$ cat config.mk
export PLATFORM = ihp-sg13g2
export DESIGN_NAME = uart_transmitter
export DESIGN_NICKNAME = d
export VERILOG_FILES = /design/src/rtl/uart_transmitter_pkg.sv /design/src/rtl/uart_tx_fifo.sv /design/src/rtl/uart_transmitter.sv
export SDC_FILE = /design/constraint.sdc
export NUM_CORES = 1
export LEC_CHECK = 0
export BUFFER_PORTS_ARGS = -buffer_cell sg13g2_buf_2
export CORE_MARGIN = 20
export CORE_UTILIZATION = 45
export DETAILED_ROUTE_END_ITERATION = 8
export GPL_TIMING_DRIVEN = 0
export RECOVER_POWER = 25
export SETUP_SLACK_MARGIN = 0.2
export SYNTH_ARGS = -nofsm -noshare
export SYNTH_HDL_FRONTEND = slang
export SYNTH_SLANG_ARGS = --single-unit
$ cat constraint.sdc
create_clock -name clk -period 1.9 [get_ports clk]
set_input_delay 0.19 -clock clk [delete_from_list [all_inputs] [get_ports clk]]
set_output_delay 0.19 -clock clk [all_outputs]
set_load 0.02 [all_outputs]
$ cat src/rtl/uart_transmitter_pkg.sv
// Shared UART constants and transmitter FSM encodings, common to the TX and RX ends.
package uart_transmitter_pkg;
  localparam int UART_DATA_BITS    = 8;
  localparam int UART_DEFAULT_BAUD = 115200;

  localparam logic [1:0] ST_IDLE  = 2'd0;
  localparam logic [1:0] ST_START = 2'd1;
  localparam logic [1:0] ST_DATA  = 2'd2;
  localparam logic [1:0] ST_STOP  = 2'd3;

  // Counter width that stays legal when the divisor collapses to 1.
  function automatic int cnt_width(input int cycles);
    return (cycles > 1) ? $clog2(cycles) : 1;
  endfunction
endpackage

$ cat src/rtl/uart_tx_fifo.sv
// Synchronous circular-buffer FIFO with first-word fall-through read data.
module uart_tx_fifo
  import uart_transmitter_pkg::*;
#(
  parameter int DEPTH = 16,
  parameter int WIDTH = UART_DATA_BITS
) (
  input  logic                   clk,
  input  logic                   rst_n,
  input  logic                   push,
  input  logic [WIDTH-1:0]       din,
  input  logic                   pop,
  output logic [WIDTH-1:0]       dout,
  output logic                   full,
  output logic                   empty,
  output logic [$clog2(DEPTH):0] count
);
  localparam int PTR_W = $clog2(DEPTH);

  logic [WIDTH-1:0] mem_r [DEPTH];
  logic [PTR_W-1:0] wr_ptr_r;
  logic [PTR_W-1:0] rd_ptr_r;
  logic [PTR_W:0]   count_r;
  logic             push_ok_s;
  logic             pop_ok_s;

  assign full      = (count_r == (PTR_W+1)'(DEPTH));
  assign empty     = (count_r == {(PTR_W+1){1'b0}});
  assign push_ok_s = push && !full;
  assign pop_ok_s  = pop && !empty;
  assign dout      = mem_r[rd_ptr_r];
  assign count     = count_r;

  // Storage array; contents need no reset since the pointers gate visibility.
  always_ff @(posedge clk) begin
    if (push_ok_s) begin
      mem_r[wr_ptr_r] <= din;
    end
  end

  // Pointers wrap naturally because DEPTH is a power of two.
  always_ff @(posedge clk or negedge rst_n) begin
    if (!rst_n) begin
      wr_ptr_r <= {PTR_W{1'b0}};
      rd_ptr_r <= {PTR_W{1'b0}};
      count_r  <= {(PTR_W+1){1'b0}};
    end else begin
      if (push_ok_s) wr_ptr_r <= wr_ptr_r + PTR_W'(1);
      if (pop_ok_s)  rd_ptr_r <= rd_ptr_r + PTR_W'(1);
      case ({push_ok_s, pop_ok_s})
        2'b10:   count_r <= count_r + (PTR_W+1)'(1);
        2'b01:   count_r <= count_r - (PTR_W+1)'(1);
        default: count_r <= count_r;
      endcase
    end
  end
endmodule

$ cat src/rtl/uart_transmitter.sv
// 8N1 UART transmitter: byte FIFO in front of a start/data/stop serialiser.
module uart_transmitter
  import uart_transmitter_pkg::*;
#(
  parameter int CLK_FREQ   = 50_000_000,
  parameter int BAUD_RATE  = UART_DEFAULT_BAUD,
  parameter int FIFO_DEPTH = 16
) (
  input  logic                        clk,
  input  logic                        rst_n,
  input  logic [7:0]                  tx_data,
  input  logic                        tx_valid,
  output logic                        tx_ready,
  output logic                        tx,
  output logic                        tx_busy,
  output logic [$clog2(FIFO_DEPTH):0] fifo_count
);
  localparam int              BIT_CYCLES = CLK_FREQ / BAUD_RATE;
  localparam int              CNT_W      = cnt_width(BIT_CYCLES);
  localparam logic [CNT_W-1:0] CNT_LOAD  = CNT_W'(BIT_CYCLES - 1);

  logic [1:0]       state_r;
  logic [CNT_W-1:0] cnt_r;
  logic [2:0]       bit_idx_r;
  logic [7:0]       shift_r;
  logic             tx_r;
  logic [7:0]       fifo_dout_s;
  logic             fifo_full_s;
  logic             fifo_empty_s;
  logic             push_s;
  logic             pop_s;
  logic             bit_done_s;

  assign tx_ready   = !fifo_full_s;
  assign push_s     = tx_valid && !fifo_full_s;
  assign bit_done_s = (cnt_r == {CNT_W{1'b0}});
  assign tx         = tx_r;
  assign tx_busy    = (state_r != ST_IDLE);

  uart_tx_fifo #(
    .DEPTH (FIFO_DEPTH),
    .WIDTH (UART_DATA_BITS)
  ) u_fifo (
    .clk   (clk),
    .rst_n (rst_n),
    .push  (push_s),
    .din   (tx_data),
    .pop   (pop_s),
    .dout  (fifo_dout_s),
    .full  (fifo_full_s),
    .empty (fifo_empty_s),
    .count (fifo_count)
  );

  // Pop when a new frame can begin: from idle, or at the end of a stop bit.
  always_comb begin
    pop_s = 1'b0;
    case (state_r)
      ST_IDLE: pop_s = !fifo_empty_s;
      ST_STOP: pop_s = bit_done_s && !fifo_empty_s;
      default: pop_s = 1'b0;
    endcase
  end

  // Frame sequencer and bit timer; tx is registered so the line never glitches.
  always_ff @(posedge clk or negedge rst_n) begin
    if (!rst_n) begin
      state_r   <= ST_IDLE;
      cnt_r     <= {CNT_W{1'b0}};
      bit_idx_r <= 3'd0;
      shift_r   <= 8'h00;
      tx_r      <= 1'b1;
    end else begin
      case (state_r)
        ST_IDLE: begin
          tx_r <= 1'b1;
          if (pop_s) begin
            shift_r <= fifo_dout_s;
            tx_r    <= 1'b0;
            cnt_r   <= CNT_LOAD;
            state_r <= ST_START;
          end
        end
        ST_START: begin
          if (bit_done_s) begin
            tx_r      <= shift_r[0];
            bit_idx_r <= 3'd0;
            cnt_r     <= CNT_LOAD;
            state_r   <= ST_DATA;
          end else begin
            cnt_r <= cnt_r - CNT_W'(1);
          end
        end
        ST_DATA: begin
          if (bit_done_s) begin
            cnt_r <= CNT_LOAD;
            if (bit_idx_r == 3'd7) begin
              tx_r    <= 1'b1;
              state_r <= ST_STOP;
            end else begin
              shift_r   <= {1'b0, shift_r[7:1]};
              tx_r      <= shift_r[1];
              bit_idx_r <= bit_idx_r + 3'd1;
            end
          end else begin
            cnt_r <= cnt_r - CNT_W'(1);
          end
        end
        ST_STOP: begin
          if (bit_done_s) begin
            if (pop_s) begin
              shift_r <= fifo_dout_s;
              tx_r    <= 1'b0;
              cnt_r   <= CNT_LOAD;
              state_r <= ST_START;
            end else begin
              state_r <= ST_IDLE;
            end
          end else begin
            cnt_r <= cnt_r - CNT_W'(1);
          end
        end
        default: begin
          tx_r    <= 1'b1;
          state_r <= ST_IDLE;
        end
      endcase
    end
  end
endmodule

# ---- Word level (Yosys, flattened, before mapping)
# Memories as Yosys holds them, arrays and structs flattened.
# Cells that the tools add are included.
dict set report totals {
  register_bits 36
  latch_bits 0
  mem_bits_rw 128
  rom_bits 0
  out_inout_bits 8
  memories 1
}
# name depth width rd rd_ports_with_merged_regs write_ports line
set memory_table {}
lappend memory_table {u_fifo.mem_r 16 8 1 0 1 uart_tx_fifo.sv:20} ;# logic [WIDTH-1:0] mem_r [DEPTH];
dict set report op_classes {
  n_addsub 6
  mul 0
  n_div 0
  magnitude_cmp 0
  n_eq_ne 14
  shifts 0
  muxes 31
  n_bitwise 0
  n_reduce_logical 18
}
# op count
set ops {}
lappend ops {{8-bit two-way mux} 4}
lappend ops {{9-bit two-way mux} 3}
lappend ops {{9-bit case mux with 3 select lines} 1}
lappend ops {{8-bit case mux with 3 select lines} 1}
lappend ops {{4-bit AND reduction} 3}
lappend ops {{2-bit two-way mux} 5}
lappend ops {{2-bit inequality test (second input constant)} 5}
lappend ops {{5-bit case mux with 2 select lines} 1}
lappend ops {{9-bit zero test} 1}
lappend ops {{1-bit two-way mux} 9}
lappend ops {{3-bit two-way mux} 3}
lappend ops {{9-bit by 1-bit subtractor with 9-bit output (second input constant)} 1}
lappend ops {{4-bit by 1-bit adder with 4-bit output (second input constant)} 2}
lappend ops {{2-bit case mux with 4 select lines} 1}
lappend ops {{2-bit equality test (second input constant)} 3}
lappend ops {{3-bit case mux with 2 select lines} 1}
lappend ops {{2-bit nonzero test} 3}
lappend ops {{5-bit by 1-bit adder with 5-bit output (second input constant)} 1}
lappend ops {{5-bit equality test (second input constant)} 1}
lappend ops {{5-bit zero test} 1}
lappend ops {{5-bit AND reduction} 1}
lappend ops {{5-bit by 1-bit subtractor with 5-bit output (second input constant)} 1}
lappend ops {{2-bit by 1-bit equality test with 1-bit output (second input constant)} 2}
lappend ops {{1-bit logical AND} 4}
lappend ops {{other kinds (9)} 11}

# ---- Longest topological paths before layout
dict set report logic_depth {
  depth_word 7
  depth_mapped 10
  ltp_nobuf 6
}

# ---- Modules after synthesis
# From an unflattened synthesis, not the netlist that was laid out.
dict set report unflattened {
  cells_unflattened 615
  area_unflattened_um2 14611.1
}
# mod n_inst cells_each area_per_inst_um2 seq_area_each_um2
set by_module_without_submodules {}
lappend by_module_without_submodules {uart_tx_fifo 1 471 12150.8 6907.4}
lappend by_module_without_submodules {uart_transmitter 1 144 2460.3 1126.7}

# ---- Worst setup path after synthesis
# Ideal clock, no wire load.
dict set report synth_timing {
  kind {register to register}
  start {register u_fifo.count_r[0] (netlist: u_fifo.count[0])}
  end {memory u_fifo.mem_r[10][7] in the netlist's numbering}
  setup_ns 0.122
  arrival_time_ns 1.260
  slack_ns 0.518
  path_stages_with_launch 9
  n_path_buf 2
  period_less_slack_ns 1.382
  path_cell_list {dfrbpq_1 > buf_4 > nor4_2 > nand2_1 > nand2_2 > nor3_1 > nand2_1 > buf_2 > mux2_1}
}
dict set report synth_between {
  elab_chain_len 6
}
# element line
set synth_lines {}
lappend synth_lines {{start: declaration} uart_tx_fifo.sv:23} ;# logic [PTR_W:0] count_r;
lappend synth_lines {{start signal: assignment} uart_tx_fifo.sv:46} ;# count_r <= {(PTR_W+1){1'b0}};
lappend synth_lines {{start signal: assignment} uart_tx_fifo.sv:51} ;# 2'b10: count_r <= count_r + (PTR_W+1)'(1);
lappend synth_lines {{start signal: assignment} uart_tx_fifo.sv:52} ;# 2'b01: count_r <= count_r - (PTR_W+1)'(1);
lappend synth_lines {{5-bit equality test (*)} uart_tx_fifo.sv:27} ;# assign full = (count_r == (PTR_W+1)'(DEPTH));
lappend synth_lines {{1-bit zero test (*)} --}
lappend synth_lines {{via tx_ready} uart_transmitter.sv:13} ;# output logic tx_ready,
lappend synth_lines {{1-bit logical AND} uart_transmitter.sv:35} ;# assign push_s = tx_valid && !fifo_full_s;
lappend synth_lines {{1-bit logical AND (*)} uart_tx_fifo.sv:29} ;# assign push_ok_s = push && !full;
lappend synth_lines {{1-bit two-way mux (*)} uart_tx_fifo.sv:36} ;# if (push_ok_s) begin
lappend synth_lines {{1-bit two-way mux (implied by the code) (*)} uart_tx_fifo.sv:37} ;# mem_r[wr_ptr_r] <= din;
lappend synth_lines {{end: declaration} uart_tx_fifo.sv:20}
# The timed path passes the listed nets; every way through them passes the cells marked *.

# ---- Worst setup path after layout
dict set report layout_timing {
  start {register cnt_r[0]}
  end {register bit_idx_r[2]}
}
dict set report layout_between {
  elab_chain_len 3
  word_cells_on_any_way 4
  classes_between {eq/ne: 2; reduce/logical: 2}
}
# element line
set layout_lines {}
lappend layout_lines {{start: declaration} uart_transmitter.sv:23} ;# logic [CNT_W-1:0] cnt_r;
lappend layout_lines {{start signal: assignment} uart_transmitter.sv:69} ;# cnt_r <= {CNT_W{1'b0}};
lappend layout_lines {{start signal: assignment} uart_transmitter.sv:91} ;# cnt_r <= cnt_r - CNT_W'(1);
lappend layout_lines {{start signal: assignment} uart_transmitter.sv:106} ;# cnt_r <= cnt_r - CNT_W'(1);
lappend layout_lines {{9-bit zero test (*)} uart_transmitter.sv:36} ;# assign bit_done_s = (cnt_r == {CNT_W{1'b0}});
lappend layout_lines {{2-bit inequality test (no source line)} --}
lappend layout_lines {{4-bit AND reduction (no source line) (*)} --}
lappend layout_lines {{end signal: assignment} uart_transmitter.sv:103} ;# bit_idx_r <= bit_idx_r + 3'd1;
lappend layout_lines {{end: declaration} uart_transmitter.sv:24} ;# logic [2:0] bit_idx_r;
# Every way passes the cells marked *; elsewhere a longest branch is shown, timed or not.
# A chain may end at the register's enable or synchronous reset.

==> flow_metrics.tcl <==
set metrics [dict create \
    outcome "complete, but fails checks" \
    violations "max-fanout violations" \
    relSlewSlack_pct 82.7 \
    synth.distinct_cells 37 \
    ctsHoldBuffers 0 \
    numCtsBuffers 49 \
    drt-pass1-iter-count 4 \
    first_global_vias 5847 \
    rr_worst_depth 10 \
    core-area_sq_um 31100 \
    seqPwrFrac_pct 53.2 \
    syn_to_final_growth_pct 19.8 \
    ys_seq_area_share_pct 55.6 \
    worstReg2RegStart "cnt_r[0]$_DFF_PN0_" \
    grt_setup_unrepaired "yes" \
    max_freq_mhz 590 \
    clk_latency_ns 0.37 \
    cts_tree "done" \
    die_height_um 219 \
    setup_viol 0 \
    die_w_um 219 \
    fin_cells 880 \
    antenna_found_initial 0 \
    avgSynthCellArea_sq_um 22.2 \
    most-common-layout-cells "dfrbpq_1, mux2_1, tiehi" \
    final_hold_viol_count 0 \
    final_common_cell "dfrbpq_1" \
    clock-sinks 164 \
    maxSlewViolCount 0 \
    crit_fanout 8 \
    power.density_nw_per_um2 803 \
    grt-ovfl-total 0 \
    min_to "u_fifo.mem_r[7][5]$_DFFE_PP_" \
    p_sw_share_pct 20.9 \
    dr_wl_metal3_mm 11.5 \
    numPortBuffers 10 \
    yosys_warnings 1 \
    antennaDiodeCount 0 \
    route.detailed.drc 0 \
    std_cell_rows 46 \
    die-area_sq_um 48100 \
    fin_skew_ns 0.00426 \
    cts_buffer_depth 3 \
    hpwl_mm 19.2 \
    worstHoldPathCells 2 \
    ioPinCount 19 \
    vias 5500 \
    p_comb_share_pct 20.6 \
    p_leak_nw 983 \
    drt-total-wl_mm 27.3 \
    fin_crit_sh_pct 89.2 \
    grt_pass1_wl_mm 41.9 \
    cts_root_buf "buf_8" \
    syn_area_sq_um 14500 \
    endpoint_kind "flip-flop" \
    p_sw_mw 2.90 \
    power_mw 13.9 \
    p_int_mw 11.0 \
    globalRouteTotalUtil_pct 7.78 \
    via_per_inst 6.25 \
    start_kind "flip-flop" \
    nets 889 \
    netlist_instances 650 \
    required_ns 2.14 \
    reg2reg_to "bit_idx_r[2]$_DFFE_PN0P_" \
    final_cell_area_sq_um 17300 \
    cap_violations 0 \
    wl_per_cell_um 31.1 \
    initial_core_util_pct 46.4 \
    cp.arrival_ns 1.93 \
    drt-metal2-wl_mm 14.4 \
    dp.cells 821 \
    fin_ws_ns 0.205 \
    synth-seq-cells 164 \
    min_from "tx_data[5]" \
    cts.reportedPaths.clkPinSlew_ns 0.03 \
    placed_area_sq_um 15700 \
    grt_max_degree 17 \
    drv_fanout 1 \
    worst_slew_pin_slew_ns 0.435 \
    period_needed_ns 1.69 \
    clockPowerShare_pct 26.2 \
    place_congestion 0.467 \
    antenna_left 0 \
    post-place-ws_ns -0.222 \
    cts.htree.levels 5 \
    r2r_setup_slack_ns 0.21 \
    drive_gt1_share_pct 10.6 \
    timing.hold.ws_ns 0.0910 \
    drtIter0Drc 262 \
    worstSetupPathType "flip-flop to flip-flop" \
    taps 0 \
    ir_worst_vdd_uv 6670 \
    min_path_type "primary input to flip-flop" \
    route.metal4.wl_mm 1.39 \
]
-- layer usage --
layer	vias to the layer above	GRT usage [%]	part of all wire, %
Metal5	-	0	0.059
Metal4	4	0.597	5.1
Metal3	140	11.8	42
Metal2	2569	19.7	53
Metal1	2787	-	-
-- metrics by stage --
| stage | utilization [%] | setup TNS (ns) |
|---|---|---|
| after CTS | 55.5 | 0 |
| after floorplan | - | 0 |
| after global routing | 55.6 | 0 |
| after detailed placement | 50.5 | -0.909 |
| final | 55.6 | 0 |
| after global placement | 49.7 | 0 |
-- sequential cells by signal (all words and copies together) (netlist names) --
signal	cells
state_r	2
tx	1
u_fifo.wr_ptr_r	4
shift_r	8
u_fifo.count	5
u_fifo.mem_r	128
bit_idx_r	3
u_fifo.rd_ptr_r	4
cnt_r	9
-- power by group through the flow --
stage	combinational, mW	clock (mW)	sequential (mW)
after global routing	3.13	3.85	7.52
after global placement	2.74	0	7.37
after detailed placement	2.85	0	7.44
after floorplan	2.22	0	7.26
after CTS	2.90	3.69	7.40
final	2.87	3.65	7.40
-- logic make-up after synthesis --
family	Yosys count	share of synthesized area [%]
XOR/XNOR	16	1.61
buffers and inverters	76	4.63
flip-flops	164	55.6
AO/OA/AOI/OAI	75	5.32
AND/OR/NAND/NOR	159	9.82
multiplexers	159	23.0
other	1	0.0502
-- synthesized netlist by cell type, drive strengths merged --
cell type  instances  area share, %
a22oi             10           0.75
nor4               5           0.45
nor2b              9           0.59
dfrbpq           164             56
a21o               3           0.26
nand2             39            2.0
mux2             137             17
mux4              22            5.8
and3               2           0.18
xnor2             11            1.1
nand2b            23            1.5
tiehi              1          0.050
or3                4           0.35
a221oi            10            1.0
nor3              11           0.74
buf               61            4.1
nand3             19            1.2
xor2               5           0.50
or2                3           0.19
a21oi             21            1.4
nor2              29            1.5
or4                3           0.30
and2               7           0.44
nand3b             3           0.26
nand4              2           0.15
o21ai             31            1.9
inv               15           0.56
-- critical path, cell delays in order (launching register included) --
cell	delay (ns)
dfrbpq_1	0.18
buf_8	0.08
or4_1	0.20
buf_1	0.14
or4_1	0.21
buf_4	0.09
buf_4	0.09
nor2_1	0.24
and3_1	0.20
nor2_1	0.04
o21ai_1	0.08
-- layout make-up --
cell class | instances | area (sq um)
Fill cell | 1620 | 13800
Timing Repair Buffer | 50 | 428
Tie cell | 128 | 929
Multi-Input combinational cell | 409 | 5740
Clock buffer | 49 | 1500
Clock inverter | 4 | 21.8
Inverter | 15 | 81.6
Sequential cell | 164 | 8030
Buffer | 61 | 586
-- what timing repair did --
action | in CTS | in global routing
cloned | 0 | 0
endpoints found under the setup margin | 20 | 12
setup buffers | 1 | 5
resized for setup | 12 | 5
hold endpoints to repair | 0 | 0
pin swaps | 1 | 2
-- worst max-delay path by stage --
| stage | cells after the start | slack (ns) | from | end |
|---|---|---|---|---|
| 2_1_floorplan | 8 | 0.52 | u_fifo.count[0]$_DFFE_PN0P_ | u_fifo.mem_r[10][7]$_DFFE_PP_ |
| 3_3_place_gp | 8 | 0.29 | u_fifo.rd_ptr_r[0]$_DFFE_PN0P_ | shift_r[7]$_DFFE_PN0P_ |
| 3_5_place_dp | 9 | -0.22 | u_fifo.rd_ptr_r[0]$_DFFE_PN0P_ | shift_r[4]$_DFFE_PN0P_ |
| 4_1_cts | 8 | 0.18 | u_fifo.rd_ptr_r[0]$_DFFE_PN0P_ | shift_r[4]$_DFFE_PN0P_ |
| 5_1_grt | 10 | 0.11 | cnt_r[0]$_DFF_PN0_ | bit_idx_r[2]$_DFFE_PN0P_ |
| 6_report | 10 | 0.21 | cnt_r[0]$_DFF_PN0_ | bit_idx_r[2]$_DFFE_PN0P_ |
Note: power is estimated with default switching activity, not from simulation.
